[src/rtl/ro_test_pkg.sv]
// Shared definitions for ring-oscillator test blocks: sequencer state encoding,
// default widths and the Mode/Stress control pairs driven onto the oscillator.
package ro_test_pkg;

    localparam int RO_CNT_W  = 16;
    localparam int RO_TIME_W = 24;

    typedef logic [2:0] ro_seq_state_t;

    localparam ro_seq_state_t ST_IDLE    = 3'd0;
    localparam ro_seq_state_t ST_MEASURE = 3'd1;
    localparam ro_seq_state_t ST_REPORT  = 3'd2;
    localparam ro_seq_state_t ST_STRESS  = 3'd3;
    localparam ro_seq_state_t ST_SETTLE  = 3'd4;

    typedef struct packed {
        logic mode;
        logic stress;
    } ro_ctrl_t;

    localparam ro_ctrl_t CTRL_IDLE    = '{mode: 1'b0, stress: 1'b0};
    localparam ro_ctrl_t CTRL_MEASURE = '{mode: 1'b1, stress: 1'b0};
    localparam ro_ctrl_t CTRL_STRESS  = '{mode: 0, stress: 1'b1};

    // Only MEASURE and STRESS drive the oscillator; the two are mutually exclusive.
    function automatic ro_ctrl_t ctrl_for(input ro_seq_state_t st);
        ctrl_for = CTRL_IDLE;
        case (st)
            ST_MEASURE: ctrl_for = CTRL_MEASURE;
            ST_STRESS:  ctrl_for = CTRL_STRESS;
            default:    ctrl_for = CTRL_IDLE;
        endcase
    endfunction

endpackage

[src/rtl/ro_edge_counter.sv]
// Counts rising edges of an asynchronous oscillator output: 2-flop synchronizer,
// edge-detect flop and a saturating counter with synchronous clear and enable.
module ro_edge_counter #(
    parameter int CNT_W = 16
) (
    input  logic             clk,
    input  logic             rst_n,
    input  logic             sig_in,
    input  logic             clear,
    input  logic             enable,
    output logic [CNT_W-1:0] count
);

    logic sync_q1;
    logic sync_q2;
    logic prev_q;
    logic rise;
    logic [CNT_W-1:0] count_nxt;

    always_ff @(posedge clk or negedge rst_n) begin
        if (!rst_n) begin
            sync_q1 <= 1'b0;
            sync_q2 <= 1'b0;
            prev_q  <= 1'b0;
        end else begin
            sync_q1 <= sig_in;
            sync_q2 <= sync_q1;
            prev_q  <= sync_q2;
        end
    end

    assign rise = sync_q2 & ~prev_q;

    // Clear wins over counting; the count sticks at all-ones instead of wrapping.
    always_comb begin
        count_nxt = count;
        if (clear) begin
            count_nxt = '0;
        end else if (enable && rise && (count != '1)) begin
            count_nxt = count + 1'b1;
        end
    end

    always_ff @(posedge clk or negedge rst_n) begin
        if (!rst_n) begin
            count <= '0;
        end else begin
            count <= count_nxt;
        end
    end

endmodule

[src/rtl/ro_stress_sequencer.sv]
// Ring-oscillator aging sequencer: baseline measurement, then n_iter rounds of
// DC stress, settle and measure, each count returned over a valid/ready handshake.
module ro_stress_sequencer
    import ro_test_pkg::*;
#(
    parameter int CNT_W         = RO_CNT_W,
    parameter int TIME_W        = RO_TIME_W,
    parameter int SETTLE_CYCLES = 16
) (
    input  logic              clk,
    input  logic              rst_n,
    input  logic              start,
    input  logic              abort,
    input  logic [TIME_W-1:0] stress_len,
    input  logic [TIME_W-1:0] gate_len,
    input  logic [7:0]        n_iter,
    input  logic              ro_in,
    output logic              ro_mode,
    output logic              ro_stress,
    output logic              busy,
    output logic              res_valid,
    input  logic              res_ready,
    output logic [CNT_W-1:0]  res_count,
    output logic [7:0]        res_index
);

    ro_seq_state_t     state;
    ro_seq_state_t     state_nxt;
    logic [TIME_W-1:0] dur;
    logic [TIME_W-1:0] dur_nxt;
    logic [TIME_W-1:0] stress_len_r;
    logic [TIME_W-1:0] gate_len_r;
    logic [7:0]        n_iter_r;
    logic              cnt_clear;
    logic              cnt_en;
    ro_ctrl_t          ctrl_nxt;

    // Each timed state loads its length on entry and leaves when one cycle remains.
    always_comb begin
        state_nxt = state;
        dur_nxt   = dur;
        case (state)
            ST_IDLE: begin
                if (start) begin
                    if (gate_len == '0) begin
                        state_nxt = ST_REPORT;
                    end else begin
                        state_nxt = ST_MEASURE;
                        dur_nxt   = gate_len;
                    end
                end
            end
            ST_MEASURE: begin
                if (dur <= TIME_W'(1)) begin
                    state_nxt = ST_REPORT;
                    dur_nxt   = '0;
                end else begin
                    dur_nxt = dur - 1'b1;
                end
            end
            ST_REPORT: begin
                if (res_valid && res_ready) begin
                    if (res_index == n_iter_r) begin
                        state_nxt = ST_IDLE;
                    end else if (stress_len_r == '0) begin
                        state_nxt = ST_SETTLE;
                        dur_nxt   = TIME_W'(SETTLE_CYCLES);
                    end else begin
                        state_nxt = ST_STRESS;
                        dur_nxt   = stress_len_r;
                    end
                end
            end
            ST_STRESS: begin
                if (dur <= TIME_W'(1)) begin
                    state_nxt = ST_SETTLE;
                    dur_nxt   = TIME_W'(SETTLE_CYCLES);
                end else begin
                    dur_nxt = dur - 1'b1;
                end
            end
            ST_SETTLE: begin
                if (dur <= TIME_W'(1)) begin
                    if (gate_len_r == '0) begin
                        state_nxt = ST_REPORT;
                        dur_nxt   = '0;
                    end else begin
                        state_nxt = ST_MEASURE;
                        dur_nxt   = gate_len_r;
                    end
                end else begin
                    dur_nxt = dur - 1'b1;
                end
            end
            default: begin
                state_nxt = ST_IDLE;
                dur_nxt   = '0;
            end
        endcase
        if (abort) begin
            state_nxt = ST_IDLE;
            dur_nxt   = '0;
        end
    end

    // A zero-length window reaches REPORT without MEASURE, so the count is cleared then too.
    assign cnt_clear = (state_nxt != state) &&
                       ((state_nxt == ST_MEASURE) ||
                        ((state_nxt == ST_REPORT) && (state != ST_MEASURE)));
    assign cnt_en    = (state == ST_MEASURE);
    assign ctrl_nxt  = ctrl_for(state_nxt);

    ro_edge_counter #(
        .CNT_W (CNT_W)
    ) u_edge_counter (
        .clk    (clk),
        .rst_n  (rst_n),
        .sig_in (ro_in),
        .clear  (cnt_clear),
        .enable (cnt_en),
        .count  (res_count)
    );

    // Outputs are decoded from the next state so they change together with it.
    always_ff @(posedge clk or negedge rst_n) begin
        if (!rst_n) begin
            state        <= ST_IDLE;
            dur          <= '0;
            stress_len_r <= '0;
            gate_len_r   <= '0;
            n_iter_r     <= '0;
            ro_mode      <= 1'b0;
            ro_stress    <= 1'b0;
            busy         <= 1'b0;
            res_valid    <= 1'b0;
            res_index    <= '0;
        end else begin
            state     <= state_nxt;
            dur       <= dur_nxt;
            ro_mode   <= ctrl_nxt.mode;
            ro_stress <= ctrl_nxt.stress;
            busy      <= (state_nxt != ST_IDLE);
            res_valid <= (state_nxt == ST_REPORT);
            if ((state == ST_IDLE) && start && !abort) begin
                stress_len_r <= stress_len;
                gate_len_r   <= gate_len;
                n_iter_r     <= n_iter;
                res_index    <= '0;
            end else if ((state == ST_REPORT) && (state_nxt != ST_IDLE) &&
                         (state_nxt != ST_REPORT)) begin
                res_index <= res_index + 1'b1;
            end
        end
    end

endmodule
[config.mk]
export PLATFORM = ihp-sg13g2
export DESIGN_NAME = ro_stress_sequencer
export DESIGN_NICKNAME = d
export VERILOG_FILES = /design/src/rtl/ro_test_pkg.sv /design/src/rtl/ro_edge_counter.sv /design/src/rtl/ro_stress_sequencer.sv
export SDC_FILE = /design/constraint.sdc
export NUM_CORES = 1
export LEC_CHECK = 0
export BUFFER_PORTS_ARGS = -buffer_cell sg13g2_buf_4
export CAP_MARGIN = 20
export CORE_MARGIN = 20
export CORE_UTILIZATION = 58
export DETAILED_ROUTE_END_ITERATION = 10
export PLACE_DENSITY = 0.82
export SYNTH_ARGS = -nofsm -noshare
export SYNTH_HDL_FRONTEND = slang
export SYNTH_HIERARCHICAL = 1
export SYNTH_SLANG_ARGS = --single-unit
export TNS_END_PERCENT = 100
[constraint.sdc]
create_clock -name clk -period 1.75 [get_ports clk]
set_input_delay 0.175 -clock clk [delete_from_list [all_inputs] [get_ports clk]]
set_output_delay 0.175 -clock clk [all_outputs]
set_load 0.02 [all_outputs]
==> results of run 1 <==
## per-stage QoR
| stage | hold slack (ns) | instances | cell area (um^2) | worst slack [ns] |
|---|---|---|---|---|
| final | 0.121 | 870 | 14400 | 0.126 |
| after detailed placement | 0.190 | 744 | 12500 | 0.0967 |
| after global routing | 0.109 | 870 | 14400 | 0.0156 |
| after CTS | 0.118 | 865 | 14300 | 0.0667 |
| after global placement | 0.187 | 744 | 12500 | 0.110 |
| after floorplan | 0.184 | 617 | 10900 | 0.151 |
## cell type report
cell class / instances / area [um^2]
Inverter: 27 / 149
Clock inverter: 14 / 76.2
Sequential cell: 114 / 5580
Timing Repair Buffer: 228 / 2860
Multi-Input combinational cell: 438 / 4860
Fill cell: 624 / 3710
Clock buffer: 49 / 856
## placed cells by master (no fill, tap or decap)
cell type | netlist | final
nand4_1 | 8 | 8
nand3b_1 | 1 | 1
nor2_1 | 39 | 39
dfrbpq_1 | 114 | 114
nor3_2 | 3 | 3
and4_2 | 0 | 1
and3_1 | 2 | 2
o21ai_1 | 53 | 53
or4_1 | 3 | 3
nor3_1 | 18 | 18
a221oi_1 | 17 | 17
or3_1 | 1 | 1
inv_1 | 26 | 40
and4_1 | 5 | 4
inv_2 | 1 | 1
a21oi_1 | 39 | 39
a22oi_1 | 23 | 23
and2_1 | 25 | 25
buf_8 | 2 | 16
nand2b_1 | 12 | 12
mux2_1 | 63 | 63
nor4_2 | 6 | 6
buf_1 | 24 | 66
nand3_1 | 19 | 19
or2_1 | 10 | 10
a21o_1 | 9 | 9
buf_2 | 11 | 13
a21o_2 | 1 | 1
nand2_1 | 36 | 36
buf_4 | 1 | 124
nand2_2 | 1 | 1
dlygate4sd3_1 | 0 | 58
xnor2_1 | 11 | 11
nor4_1 | 25 | 25
nor2b_1 | 8 | 8
## logic make-up after synthesis
logic type / count (synthesis) / synth area share
mux: 63 / 0.105
compound gates: 142 / 0.134
buf+inv: 65 / 0.0443
xor+xnor: 11 / 0.0146
simple gates: 222 / 0.192
flops: 114 / 0.511
## worst min path at each step
stage,end,startpoint,cells after the start,slack [ns]
after floorplan,u_edge_counter/sync_q2,u_edge_counter/sync_q1,0,0.18
after global placement,u_edge_counter/sync_q2,u_edge_counter/sync_q1,0,0.19
after detailed placement,u_edge_counter/sync_q2,u_edge_counter/sync_q1,0,0.19
after CTS,state[2],rst_n,2,0.12
after global routing,state[2],rst_n,2,0.11
final,state[2],rst_n,2,0.12
## worst max-delay path, cell delays in order, from the launching register on
cell and delay, ns:
dfrbpq_1 0.20, nor4_1 0.21, and4_2 0.24, and4_1 0.22, a221oi_1 0.13, a21o_2 0.18
buf_2 0.12, a21oi_1 0.11, a21o_1 0.10
## power breakdown
group	switching, mW	total, mW	internal, mW
combinational	0.445	0.928	0.482
clock	0.898	2.28	1.38
sequential	0.247	4.20	3.95
## repair_timing
item                                   in CTS  in global routing
hold buffers                               58                  0
endpoints found under the hold margin      58                  0
gates resized for setup                     0                  2
setup endpoints to repair                   0                 32
setup buffers                               0                  5
## sequential cells by signal (all words and copies together) (netlist names)
name and flops:
ro_stress 1, ro_mode 1, n_iter_r 8, u_edge_counter/sync_q1 1, u_edge_counter/count 16, res_valid 1
u_edge_counter/prev_q 1, busy 1, stress_len_r 24, state 3, u_edge_counter/sync_q2 1, res_index 8
dur 24, gate_len_r 24
## layer usage
layer,vias up,GRT usage
Metal4,9,0.00828
Metal5,-,0
Metal2,2959,0.334
Metal1,2823,-
Metal3,438,0.172
==> reports/results.txt, run 1 <==
DRC: 0
CTS clk-pin slew, worst paths: 0.04 ns
Setup Viol. Count Final: 0
GRT Overall Usage: 0.124
Reg-to-Reg Start: dur[15]
Seq/Total Area, Yosys: 0.511
First-iteration detailed-routing DRC count: 664
Crit path DAT: 1.94 ns
Ys Warns: 4
Primary FF master, synth: dfrbpq_1
RePlAce Congestion: 0.545
# diodes: 0
Fin. max-slew vios: 0
Overflow after GRT: 0
CP Capture Type: flip-flop
Reg2Reg Depth: 8
Initial Util: 0.604
Well-tap cell count: 0
WS Path Type: flip-flop to flip-flop
Post-DP HPWL: 18400 um
Failing checks: max-fanout violations
Die ar.: 0.0314 mm^2
Crit path to: res_index[1]
Top-count cell post-synth: dfrbpq_1
Worst skew pair latency: 0.43 ns
First-pass GRT wire length: 43600 um
Netlist cell types: 33
Syn Area/Cell: 17.7 um^2
Leakage: 369 nW
Worst reg2reg setup slack: 0.13 ns
Wire length on Metal3: 11400 um
Metal4 wire len: 2830 um
TritonCTS Buffers: 49
Fin util: 0.795
Synth Register Bits: 114
Yosys top cell area share: 0.511
Max cap viols: 0
Crit path max fanout: 7
Total core area: 0.0181 mm^2
Worst R2R End: res_index[1]
Floorplan row count: 35
Critical Path RT: 2.07 ns
Synth Cell Area: 0.0109 mm^2
Unrepaired setup endpoints after global routing: no
Nets: 920
Height of the die: 177 um
Die width: 177 um
Setup_tns: 0 ns
Worst-Margin Slew: 0.361 ns
Max-fanout violation count: 1
Final hold viol count: 0
Fin Clk Skew: 0.0159 ns
Via/cell ratio: 7.16
Most frequent cells after synthesis: 114 x dfrbpq_1, 63 x mux2_1, 53 x o21ai_1, 39 x a21oi_1, 39 x nor2_1
Syn nets: 679
Min-Delay Path Class: input pin to asynchronous set/reset pin
Routed vias: 6229
Cells after Synth: 617
Antenna violations before repair: 0
Final ANT Viol Nets: 0
Vias in the first global route: 5918
Final period utilization: 0.928
Top cells by area, synth: dfrbpq_1 51%, mux2_1 10%, o21ai_1 4.4%
Outcome: finished with violations
VDD IR max: 7.86 mV
CTS tree: built
Clock buffer depth: 3
Layout cell share with drive strength beyond 1: 0.191
WL/cell: 33.2 um
Wirelength, routed: 28900 um
Critical path startpoint: dur[15]
H-tree depth: 5
Pin count of the biggest net entering global routing: 17
Max Clk Rate: 0.616 GHz
Clock sinks: 114
Uppermost layer routed: Metal5
Post-route Metal2 wirelength: 14600 um
Min Tclk post-route: 1.62 ns
Root buffer cell: buf_4
PD cells: 514 mW/mm^2
Leading area contributor after synthesis: dfrbpq_1
Normalized max-slew margin: 0.856
Area Growth Syn to Fin: 31.7%
Ports: 90
Pre-antenna DRT Iters: 4
Worst Setup Start Kind: flip-flop
Port Buffer Count: 89
Total Power: 7.40 mW
No activity file was read; power rests on OpenSTA's default activity.
==> run 2, diff against run 1 <==
MAX_ROUTING_LAYER = Metal4   (was default)
==> run 2 against run 1 <==
Net effect:
- sequential share of layout area barely moved
- clock power hardly changed
- count of clock-buffer cells in the layout is the same
- sequential power barely moved
- flip-flop and latch count is the same
- the flow still finishes with violations (max-fanout violations)
- largest power group unchanged
- critical path type is now input pin to flip-flop
- combinational power is 0.4% lower
==> reports/results.txt, run 2 (synthesized netlist as in run 1, its figures left out) <==
PD cells: 514 mW/mm^2 (about the same)
Leakage: 369 nW (about the same)
Floorplan row count: 35 (unchanged)
Normalized max-slew margin: 0.854 (-0.00157)
WL/cell: 33.3 um (+0.21%)
Fin. max-slew vios: 0 (unchanged)
Routed vias: 6189 (-0.64%)
# diodes: 0 (unchanged)
Final hold viol count: 0 (unchanged)
Antenna violations before repair: 0 (unchanged)
Post-DP HPWL: 18400 um (unchanged)
H-tree depth: 5 (unchanged)
Critical Path RT: 2.05 ns (-0.02 ns)
Final period utilization: 0.938 (+0.00991)
Crit path DAT: 1.95 ns (about the same)
Well-tap cell count: 0 (unchanged)
Switching part of the total power: 0.215 (about the same)
Max cap viols: 0 (unchanged)
Die ar.: 0.0314 mm^2 (unchanged)
CTS clk-pin slew, worst paths: 0.04 ns (about the same)
Share of power burned in registers: 0.568 (about the same)
Initial Util: 0.604 (unchanged)
First-iteration detailed-routing DRC count: 544 (-18%)
Area Growth Syn to Fin: 31.7% (about the same)
Fin Clk Skew: 0.0170 ns (+0.00117 ns)
TritonCTS Buffers: 49 (unchanged)
Clock buffer depth: 3 (unchanged)
Wire length on Metal3: 11500 um (+0.30%)
Setup_tns: 0 ns (unchanged)
Layout cell share with drive strength beyond 1: 0.192 (+0.00159)
Worst-Margin Slew: 0.365 ns (+0.00394 ns)
CP Capture Type: flip-flop
Max-fanout violation count: 1 (unchanged)
Internal: 5.81 mW (about the same)
Vias in the first global route: 5973 (+0.93%)
Min-Delay Path Class: input pin to asynchronous set/reset pin
Outcome: finished with violations
Nets: 918 (-0.22%)
RePlAce Congestion: 0.677 (+24%)
Biggest regs: dur: 24 flops, gate_len_r: 24 flops, stress_len_r: 24 flops
Total core area: 0.0181 mm^2 (unchanged)
Port Buffer Count: 89 (unchanged)
Height of the die: 177 um (unchanged)
Via/cell ratio: 7.13 (-0.41%)
Commonest non-fill, non-tap cell in the layout: buf_4
Post-route Metal2 wirelength: 14700 um (+0.25%)
GRT Overall Usage: 0.171 (+0.0478)
Overflow after GRT: 0 (unchanged)
Metal4 wire len: 2790 um (-1.5%)
Worst skew pair latency: 0.43 ns (about the same)
Most frequent cells in the layout: 124 x buf_4, 114 x dfrbpq_1, 64 x buf_1
Sw power: 1.59 mW (about the same)
Root buffer cell: buf_4
Unrepaired setup endpoints after global routing: no
Crit path max fanout: 7 (unchanged)
Max Clk Rate: 0.609 GHz (-1.1%)
Die width: 177 um (unchanged)
Wirelength, routed: 28900 um (about the same)
Clock power frac: 0.307 (about the same)
Ports: 90 (unchanged)
Worst Setup Start Kind: input pin
VDD IR max: 7.89 mV (+0.40%)
Combinational fraction of design power: 0.125 (about the same)
CTS tree: built
Failing checks: max-fanout violations
DRC: 0 (unchanged)
Post-route cell area: 0.0144 mm^2 (about the same)
Pre-antenna DRT Iters: 5 (+1)
WS Path Type: input pin to flip-flop
Pin count of the biggest net entering global routing: 17 (unchanged)
Placed instance area: 0.0125 mm^2 (unchanged)
Min Tclk post-route: 1.64 ns (+0.0173 ns)
Clock sinks: 114 (unchanged)
Final ANT Viol Nets: 0 (unchanged)
First-pass GRT wire length: 43600 um (unchanged)
Setup Viol. Count Final: 0 (unchanged)
run 2: cell types whose count changed in the layout (fill, tap and decap cells not counted):
cell / delta
buf_1: -2
nor4_1: -1
nor4_2: +1
run 2: per-stage QoR:
stage                      util  hold slack (ns)  setup slack (ns)  total power [mW]  std cells
after floorplan               -            0.184             0.151              4.62        617
after CTS                 0.792            0.118            0.0667              7.27        865
after global placement    0.688            0.187             0.110              4.94        744
final                     0.795            0.125             0.108              7.40        868
after global routing      0.795            0.109            0.0226              7.60        868
after detailed placement  0.688            0.190            0.0967              4.98        744
run 2: repair_timing:
action | in CTS | in global routing
hold buffers | 58 | 0
gates resized for setup | 0 | 3
endpoints found under the hold margin | 58 | 0
setup endpoints to repair | 0 | 30
setup buffers | 0 | 3
run 2: area by class of cell:
class,instances,area [um^2]
Clock buffer,49,856
Clock inverter,14,76.2
Fill cell,624,3710
Inverter,27,149
Multi-Input combinational cell,438,4870
Sequential cell,114,5580
Timing Repair Buffer,226,2850
run 2: worst max-delay path: stages:
cell	delay, ns
dlygate4sd3_1	0.37
buf_4	0.09
nor4_1	0.21
nand4_1	0.16
buf_4	0.11
or2_1	0.12
a221oi_1	0.21
a21o_2	0.18
and2_1	0.17
a21o_1	0.15
run 2: power by group through the flow:
stage / combinational [mW] / sequential [mW] / clock (mW)
finish: 0.924 / 4.20 / 2.27
global route: 0.988 / 4.22 / 2.39
CTS: 0.873 / 4.17 / 2.22
detailed placement: 0.776 / 4.20 / 0
global placement: 0.750 / 4.19 / 0
floorplan: 0.510 / 4.11 / 0
run 2: worst paths after layout:
kind,from,to,slack [ns],cells after the start
max in group asynchronous,rst_n,u_edge_counter/count[15],1.23,3
worst max register to register,stress_len_r[20],ro_mode,0.12,6
min in group clk,res_ready,state[0],0.19,6
worst min-delay path,rst_n,state[2],0.12,2
worst max-delay path,gate_len[1],res_index[2],0.11,10
worst min register to register,u_edge_counter/sync_q1,u_edge_counter/sync_q2,0.20,0
run 2: routing by layer:
layer,up-vias,GRT usage,part of all wire
Metal1,2823,-,-
Metal2,2942,0.332,0.51
Metal3,424,0.172,0.40
Metal4,0,0.00929,0.096
Metal5,-,-,0
